===== src/rtl/pnc_stmc_dispatch.sv =====
// STMC packet dispatcher: a FIFO-buffered classifier that turns address packets into
// param, rich-club and per-slot spike commands, and keeps saturating statistics.
module pnc_stmc_dispatch #(
    parameter int N_SLOTS    = 2,
    parameter int SLOT_W     = 7,
    parameter int FIFO_DEPTH = 4,
    parameter int CNT_W      = 16,
    localparam int PKT_W     = 2 + N_SLOTS * SLOT_W,
    localparam int IDX_W     = (N_SLOTS > 1) ? $clog2(N_SLOTS) : 1
) (
    input  logic              clk,
    input  logic              rst,
    input  logic              in_valid,
    output logic              in_ready,
    input  logic [PKT_W-1:0]  in_pkt,
    output logic              cmd_valid,
    input  logic              cmd_ready,
    output logic [1:0]        cmd_type,
    output logic [SLOT_W-1:0] cmd_addr,
    output logic [IDX_W-1:0]  cmd_slot,
    output logic              cmd_last,
    output logic [PKT_W-1:0]  cmd_raw,
    output logic [CNT_W-1:0]  null_cnt,
    output logic [CNT_W-1:0]  cmd_cnt
);

    localparam int PTR_W = $clog2(FIFO_DEPTH);
    localparam logic [1:0] TYPE_PARAM = 2'b01;
    localparam logic [1:0] TYPE_RICH  = 2'b10;
    localparam logic [1:0] TYPE_SPIKE = 2'b11;

    typedef enum logic {IDLE, EMIT} state_t;

    function automatic logic [N_SLOTS-1:0] slot_mask(input logic [PKT_W-1:0] pkt);
        logic [N_SLOTS-1:0] m;
        for (int i = 0; i < N_SLOTS; i++) m[i] = |pkt[i*SLOT_W +: SLOT_W];
        return m;
    endfunction

    function automatic logic [IDX_W-1:0] lowest_slot(input logic [N_SLOTS-1:0] m);
        logic [IDX_W-1:0] idx;
        idx = '0;
        for (int i = N_SLOTS - 1; i >= 0; i--) if (m[i]) idx = IDX_W'(i);
        return idx;
    endfunction

    function automatic logic [SLOT_W-1:0] slot_field(input logic [PKT_W-1:0] pkt,
                                                     input logic [IDX_W-1:0] idx);
        logic [SLOT_W-1:0] f;
        f = '0;
        for (int i = 0; i < N_SLOTS; i++) if (idx == IDX_W'(i)) f = pkt[i*SLOT_W +: SLOT_W];
        return f;
    endfunction

    function automatic logic [N_SLOTS-1:0] drop_lowest(input logic [N_SLOTS-1:0] m);
        return m & (m - N_SLOTS'(1));
    endfunction

    function automatic logic [CNT_W-1:0] sat_inc(input logic [CNT_W-1:0] x);
        return (&x) ? x : x + CNT_W'(1);
    endfunction

    logic [PKT_W-1:0]   mem [FIFO_DEPTH];
    logic [PTR_W:0]     wr_ptr, rd_ptr;
    logic               fifo_full, fifo_empty, push, pop;
    logic [PKT_W-1:0]   head;
    logic [N_SLOTS-1:0] head_mask, head_rest, rem_mask, nxt_rest;
    logic [IDX_W-1:0]   head_idx, nxt_idx;
    state_t             state;

    // Extra pointer bit distinguishes full from empty when the indices coincide.
    assign fifo_empty = (wr_ptr == rd_ptr);
    assign fifo_full  = (wr_ptr[PTR_W] != rd_ptr[PTR_W]) &&
                        (wr_ptr[PTR_W-1:0] == rd_ptr[PTR_W-1:0]);
    assign in_ready   = !fifo_full;
    assign push       = in_valid && !fifo_full;
    assign pop        = (state == IDLE) && !fifo_empty;

    assign head      = mem[rd_ptr[PTR_W-1:0]];
    assign head_mask = slot_mask(head);
    assign head_idx  = lowest_slot(head_mask);
    assign head_rest = drop_lowest(head_mask);
    assign nxt_idx   = lowest_slot(rem_mask);
    assign nxt_rest  = drop_lowest(rem_mask);

    always_ff @(posedge clk) begin
        if (push) mem[wr_ptr[PTR_W-1:0]] <= in_pkt;
    end

    always_ff @(posedge clk) begin
        if (rst) begin
            wr_ptr    <= '0;
            rd_ptr    <= '0;
            state     <= IDLE;
            rem_mask  <= '0;
            cmd_valid <= 1'b0;
            cmd_type  <= 2'b00;
            cmd_addr  <= '0;
            cmd_slot  <= '0;
            cmd_last  <= 1'b0;
            cmd_raw   <= '0;
            null_cnt  <= '0;
            cmd_cnt   <= '0;
        end else begin
            if (push) wr_ptr <= wr_ptr + (PTR_W+1)'(1);
            case (state)
                IDLE: begin
                    if (pop) begin
                        rd_ptr <= rd_ptr + (PTR_W+1)'(1);
                        if (head[PKT_W-1] || head[PKT_W-2]) begin
                            cmd_valid <= 1'b1;
                            cmd_type  <= head[PKT_W-1] ? TYPE_PARAM : TYPE_RICH;
                            cmd_addr  <= head[SLOT_W-1:0];
                            cmd_slot  <= '0;
                            cmd_last  <= 1'b1;
                            cmd_raw   <= head;
                            rem_mask  <= '0;
                            state     <= EMIT;
                        end else if (|head_mask) begin
                            cmd_valid <= 1'b1;
                            cmd_type  <= TYPE_SPIKE;
                            cmd_addr  <= slot_field(head, head_idx);
                            cmd_slot  <= head_idx;
                            cmd_last  <= (head_rest == '0);
                            cmd_raw   <= head;
                            rem_mask  <= head_rest;
                            state     <= EMIT;
                        end else begin
                            null_cnt  <= sat_inc(null_cnt);
                        end
                    end
                end
                EMIT: begin
                    if (cmd_ready) begin
                        cmd_cnt <= sat_inc(cmd_cnt);
                        if (cmd_last) begin
                            cmd_valid <= 1'b0;
                            state     <= IDLE;
                        end else begin
                            // Next slot loads on the handshake edge: no bubble inside a packet.
                            cmd_addr  <= slot_field(cmd_raw, nxt_idx);
                            cmd_slot  <= nxt_idx;
                            cmd_last  <= (nxt_rest == '0);
                            rem_mask  <= nxt_rest;
                        end
                    end
                end
                default: state <= IDLE;
            endcase
        end
    end

endmodule


===== config.mk =====
export PLATFORM = asap7
export DESIGN_NAME = pnc_stmc_dispatch
export DESIGN_NICKNAME = d
export VERILOG_FILES = /design/src/rtl/pnc_stmc_dispatch.sv
export SDC_FILE = /design/constraint.sdc
export NUM_CORES = 1
export LEC_CHECK = 0
export ABC_AREA = 0
export BUFFER_PORTS_ARGS = -buffer_cell BUFx2_ASAP7_75t_R
export CAP_MARGIN = 0
export CORE_ASPECT_RATIO = 0.5
export CORE_MARGIN = 1.2
export CORE_UTILIZATION = 55
export CORNER = WC
export CTS_BUF_LIST = BUFx8_ASAP7_75t_R
export DETAILED_ROUTE_END_ITERATION = 10
export GPL_TIMING_DRIVEN = 0
export HOLD_SLACK_MARGIN = 10.0
export PLACE_DENSITY = 0.92
export SYNTH_ARGS = -nofsm -noshare
export SYNTH_HDL_FRONTEND = slang
export SYNTH_SLANG_ARGS = --single-unit

===== constraint.sdc =====
# times in ps, capacitances in fF
create_clock -name clk -period 570 [get_ports clk]
set_clock_uncertainty 15 [all_clocks]
set_input_delay 0 -clock clk [delete_from_list [all_inputs] [get_ports clk]]
set_output_delay 0 -clock clk [all_outputs]
set_load 2 [all_outputs]

==> metrics, run 1 <==
Final nets=987; Reg2Reg Setup Slack=-93 ps; Req. time, crit path=about 630 ps; fmax=around 1500 MHz; status=finished, violations left; CP Cell Sequence=BUFx12 > BUFx12f > NAND2x1 > OA211x2 > AO21x1 > OR5x1 > BUFx3 > OR4x2 > BUFx6f > OAI21x1 > OA211x2 > BUFx3; Reg clk slew, reported paths=between 20 and 30 ps; total congestion overflow=0; Die X-Extent=approximately 21 um; HP Start=in_pkt[13]; DRC violations left=0; Final setup viols=45; 1st-iter DRT viols=around 190; violated checks=setup timing; Syn Inst Count=~760; # H-tree levels=4; vias in the first global route=~7300; ys async rst share=0%; CORE AREA=174 sq um; crit end category=flop; max incr delay on CP=85 ps; DRT antenna net count=0; first-pass GRT wire length=~3500 um; Rel. slew slack=65.3%; Hold Path End=mem[3][13]; Slew Limit Fails=0; fin crit share=116%; Pre-antenna DRT Iters=4; Avg Vias per Cell=around 7.6; M3 Wirelength=approximately 1200 um; critical-path maximum fanout=8; Critical R2R Capture=null_cnt[5]; VDD IR max=3.22 mV; Hold Crit Class=input pin to flop; Final TNS setup=-3183 ps; dpl ws=-106 ps; largest net degree at the start of global routing=17; depth of the worst register-to-register path=12; Syn Area/Cell=0.130 sq um; # clock sinks=134; PortBufs=79; Final Non-Filler Cells=around 1000; Top Ports=between 80 and 90; TritonCTS buffer count=17; WP buf/inv=5; root buf cell=BUFx8; leakage=about 1.6 uW; routed len/inst=around 2.2 um; Final WS setup=-93.1 ps; Vias=around 8000; hold slack=about 8.8 ps; WS Path Type=flop to flop; Worst EP arrival=720 ps; clk buf depth=2; GPL Wtd Cong=a little under 0.6; Worst Setup Start Kind=flop; routed length on M2=slightly below 800 um; post-synthesis sequential area ratio=39.2%; Post-Syn Nets=about 800; Starting Density=57.3%; slowest CP cell=OR5x1; Netlist cell types=35; Max Cap Viol=0; dpl cells=911; worst slew pin tran=111 ps; share of layout cells above drive strength 1=between 40% and 50%; Layout area overhead=22.1%; DR WL M4=around 300 um; top-area cell type share of the netlist area=~39%; DR top layer=M7; die footprint=approximately 260 sq um; Hold Violations, Final=0; ANT cells=0; depth of the worst hold-timing path=5; Skew-Pair Late Insertion Delay=roughly 94 ps; # rows=34; DRT Wirelength=2350 um; All-Layer GR Usage=between 10% and 20%; RSZ-0062 raised after global routing=true; register bit total from synthesis=about 130; pwr/cell area=a little under 10000 mW/mm^2; Top FF cell, synth=DFFHQNx1; Synth area leaders=DFFHQNx1 39%, AO21x1 7.2%, NOR2x1 6.7%; dpl hpwl=roughly 1500 um; Ys Warns=1; Synth area leader=DFFHQNx1; critical path's top delay family=buffers and inverters; Final min period=between 600 and 700 ps; CTS tree=done; synthesized area=99.6 sq um; die span in y=roughly 12 um
## where the power goes
part	switching, uW	internal [uW]	total [uW]
logic	291	327	619
clock network	87.6	86.5	174
registers	59.8	355	415
## flip-flops by register name, summed over array words and instances, names as in the netlist, named ones only
signal,cells
cmd_valid,1
cmd_type,2
cmd_addr,7
cmd_raw,16
mem,64
cmd_slot,1
rem_mask,1
state,1
cmd_last,1
null_cnt,16
cmd_cnt,16
wr_ptr,3
rd_ptr,3
## cell usage after synthesis (2+ instances only)
| master | number |
|---|---|
| INVx1 | 79 |
| NOR2x1 | 76 |
| AOI21x1 | 8 |
| NAND2x1 | 41 |
| AO21x1 | 82 |
| DFFHQNx1 | 134 |
| XNOR2x2 | 9 |
| BUFx6f | 8 |
| AOI211x1 | 23 |
| XOR2x2 | 4 |
| OR3x1 | 28 |
| AO22x1 | 2 |
| AO211x2 | 16 |
| AND4x1 | 5 |
| OAI21x1 | 20 |
| NOR3x1 | 3 |
| BUFx3 | 10 |
| OR5x1 | 8 |
| AND2x2 | 37 |
| OR4x1 | 11 |
| BUFx12f | 3 |
| AND3x1 | 20 |
| BUFx2 | 54 |
| AND3x2 | 3 |
| OR2x2 | 20 |
| AND5x1 | 2 |
| OA21x2 | 4 |
| OA211x2 | 47 |
## cell type report
type / count / area [sq um]
Buffer: 76 / 7.96
Clock buffer: 17 / 2.97
Clock inverter: 13 / 1.04
Fill cell: 679 / 52.3
Inverter: 81 / 3.72
Multi-Input combinational cell: 474 / 51.1
Sequential cell: 134 / 39.1
Tap cell: 68 / 1.98
Timing Repair Buffer: 183 / 13.9
## placed cells by master (no fill, tap or decap), drive strengths merged
| cell | n |
|---|---|
| BUF | 276 |
| DFFHQN | 134 |
| INV | 94 |
| AO21 | 82 |
| NOR2 | 76 |
| OA211 | 47 |
| NAND2 | 41 |
| AND2 | 37 |
| OR3 | 28 |
| AOI211 | 23 |
| AND3 | 23 |
| OR2 | 20 |
| OAI21 | 20 |
| AO211 | 16 |
| OR4 | 11 |
| XNOR2 | 9 |
| OR5 | 8 |
| AOI21 | 8 |
| AND4 | 5 |
| XOR2 | 4 |
| OA21 | 4 |
| NOR3 | 3 |
| AND5 | 2 |
| OA31 | 2 |
| AO22 | 2 |
| AO221 | 1 |
| AOI22 | 1 |
| AO32 | 1 |
## worst max path at each step
stage	start	end	slack (ps)	depth (start not counted)
after floorplan	flop	cmd_addr[6]	-54	12
after global placement	flop	cmd_addr[6]	-106	12
after detailed placement	flop	cmd_addr[6]	-106	12
after CTS	flop	null_cnt[5]	-79	12
after global routing	flop	null_cnt[5]	-102	12
final	flop	null_cnt[5]	-93	12
## logic make-up (layout without fill, tap and decap cells)
group | after synthesis | after routing | synth area share, %
xor gates and xnor gates | 13 | 13 | 2.09
buffers and inverters | 157 | 370 | 10.5
and+or+nand+nor | 254 | 254 | 23.1
DFF | 134 | 134 | 39.2
AOI/OAI and AO/OA | 206 | 207 | 25.1
## tightest hold or removal path, cell delays in order
cell	delay (ps)
BUFx2	23
BUFx2	27
BUFx2	26
BUFx2	31
AO21x1	32
## repair_timing
item / in CTS / in global routing
setup buffers: 17 / 5
gates cloned: 2 / 1
hold endpoints to repair: 81 / 0
hold buffers: 80 / 0
pin swaps: 7 / 6
resized for setup: 21 / 10
setup endpoints to repair: 47 / 46
## through the flow
stage | power [uW] | util, % | cell area (sq um)
2_1_floorplan | 868 | - | 100
3_3_place_gp | 947 | 61.9 | 108
3_5_place_dp | 956 | 61.9 | 108
4_1_cts | 1170 | 69.4 | 121
5_1_grt | 1240 | 69.9 | 122
6_report | 1210 | 69.9 | 122
## per-layer routing
metal | global-route usage, % | up-vias
M1 | - | 2969
M2 | 23.1 | 4114
M3 | 24.0 | 692
M4 | 2.99 | 116
M5 | 2.76 | 4
M6 | 0 | 4
M7 | 0 | -
No activity file was read; power rests on OpenSTA's default activity.
==> run 2: changes to the inputs <==
Settings changed: REMOVE_ABC_BUFFERS set to 1.
Clock period 570 ps to 574 ps, I/O delays scaled along.
==> run 2 against run 1 <==
  * The run still ends with setup timing unresolved
  * Die area stayed put
  * Clock-buffer cell count is 1 higher
  * Wire length is 25% higher
  * Via count is 8.8% higher
  * Register-to-register slack hardly changed
  * Clock power is 18% higher
  * Total power is 5.9% higher
  * Non-clock buffer count is 25 lower
  * Critical path type unchanged
==> metrics, run 2 (synthesized netlist as in run 1, its figures left out) <==
Worst EP arrival=approximately 720 ps; slowest CP cell=OR5x2; Final WS setup=-94.2 ps; Hold Violations, Final=0; routed len/inst=2.85 um; critical-path maximum fanout=18; DRC violations left=0; total congestion overflow=0; Skew-Pair Late Insertion Delay=about 95 ps; 1st-iter DRT viols=between 300 and 400; Hold Crit Class=input pin to flop; Layout area overhead=23.6%; Die X-Extent=21.4 um; CTS tree=done; status=finished, violations left; first-pass GRT wire length=around 4100 um; total power=approximately 1300 uW; Vias=approximately 8600; All-Layer GR Usage=approximately 13%; max FFs per register=64; max incr delay on CP=between 100 and 150 ps; Starting Density=between 50% and 60%; DRT antenna net count=0; Avg Vias per Cell=8.35; worst slew pin tran=170 ps; # clock sinks=134; Req. time, crit path=622 ps; Slew Limit Fails=0; # rows=34; RSZ-0062 raised after global routing=true; root buf cell=BUFx8; commonest cells after routing, fill and taps aside=190 x BUFx2, 131 x DFFHQNx1, 80 x AO21x1, 77 x INVx1, 76 x NOR2x1; share of layout cells above drive strength 1=44.9%; leakage=1.58 uW; die span in y=11.9 um; crit end category=flop; VDD IR max=between 3 and 4 mV; Final min period=approximately 670 ps; Final nets=between 900 and 1000; pwr/cell area=approximately 10000 mW/mm^2; Reg2Reg Setup Slack=-94 ps; Rel. slew slack=47.0%; ANT cells=0; clk buf depth=2; Max Cap Viol=0; vias in the first global route=about 7700; largest net degree at the start of global routing=29; DRT Wirelength=approximately 3000 um; CP Cell Sequence=BUFx12f > BUFx12f > CKINVDCx16 > AOI211x1 > OR4x1 > OR5x2 > BUFx6f > OA31x2 > OA211x2 > AOI211x1; Reg clk slew, reported paths=27 ps; Top Ports=81; WS Path Type=flop to flop; CORE AREA=~170 sq um; fin crit share=116%; Fillers=629; Final Util=70.8%; GPL Wtd Cong=approximately 0.54; dpl hpwl=1380 um; fmax=approximately 1500 MHz; Worst Setup Start Kind=flop; die footprint=around 260 sq um; violated checks=setup timing; Final setup viols=48; TritonCTS buffer count=17; commonest non-fill, non-tap cell in the layout=BUFx2; PortBufs=80; Pre-antenna DRT Iters=6; # H-tree levels=4
==> run 2: final cells by class <==
class | count | area, sq um | share of cell area [%]
clock buffer | 18 | 3.15 | 2.56
clock inverter | 14 | 2.83 | 2.30
inverter | 81 | 4.08 | 3.31
multi-input combinational | 479 | 51.4 | 41.7
sequential | 134 | 39.1 | 31.8
tap | 68 | 1.98 | 1.61
timing repair buffer | 234 | 20.4 | 16.6
timing repair inverter | 2 | 0.233 | 0.189
==> run 2: timing repair <==
action                                 in CTS  in global routing
pin swaps                                  28                 18
setup buffers                              32                 15
endpoints found under the hold margin      84                  0
hold buffers                               85                  0
resized for setup                          52                 13
cloned                                     13                  0
setup endpoints to repair                  56                 50
==> run 2: per-stage QoR <==
stage | setup TNS, ps | cells | instance area, sq um | setup WS, ps | hold WS (ps)
4_1_cts | -1644 | 1015 | 122 | -52.8 | 10.2
3_5_place_dp | -9606 | 853 | 104 | -319 | 30.1
2_1_floorplan | -12367 | 688 | 92.8 | -358 | -23.7
6_report | -3347 | 1030 | 123 | -94.2 | 13.8
5_1_grt | -3369 | 1030 | 123 | -92.2 | 10.6
3_3_place_gp | -21202 | 836 | 101 | -508 | 29.7
==> run 2: per-layer routing <==
metal	global-route usage, %	wire length (um)	vias up
M6	0.193	15	6
M1	-	-	2948
M4	3.84	423	253
M5	5.01	198	10
M3	26.7	1400	1011
M7	0.0699	7	-
M2	26.1	889	4370
==> run 2: critical path, delay by kind of cell, from the launching register on <==
family | cells | cell delay, ps
compound gates | 4 | 170
flops | 1 | 111
buf+inv | 4 | 131
simple gates | 2 | 195
==> run 2: power breakdown <==
part	internal (uW)	switching (uW)	leakage (uW)	total [uW]
combinational	323	327	1.11	651
sequential	352	69.7	0.385	422
clock	97.8	108	0.0884	206
==> run 2: worst paths after layout <==
| check | from | to | depth (start not counted) |
|---|---|---|---|
| setup / recovery | flop | cmd_addr[3] | 10 |
| hold / removal | in_pkt[3] | mem[2][3] | 5 |
| setup reg to reg | flop | cmd_addr[3] | 10 |
| hold reg to reg | cmd_cnt[15] | cmd_cnt[15] | 1 |
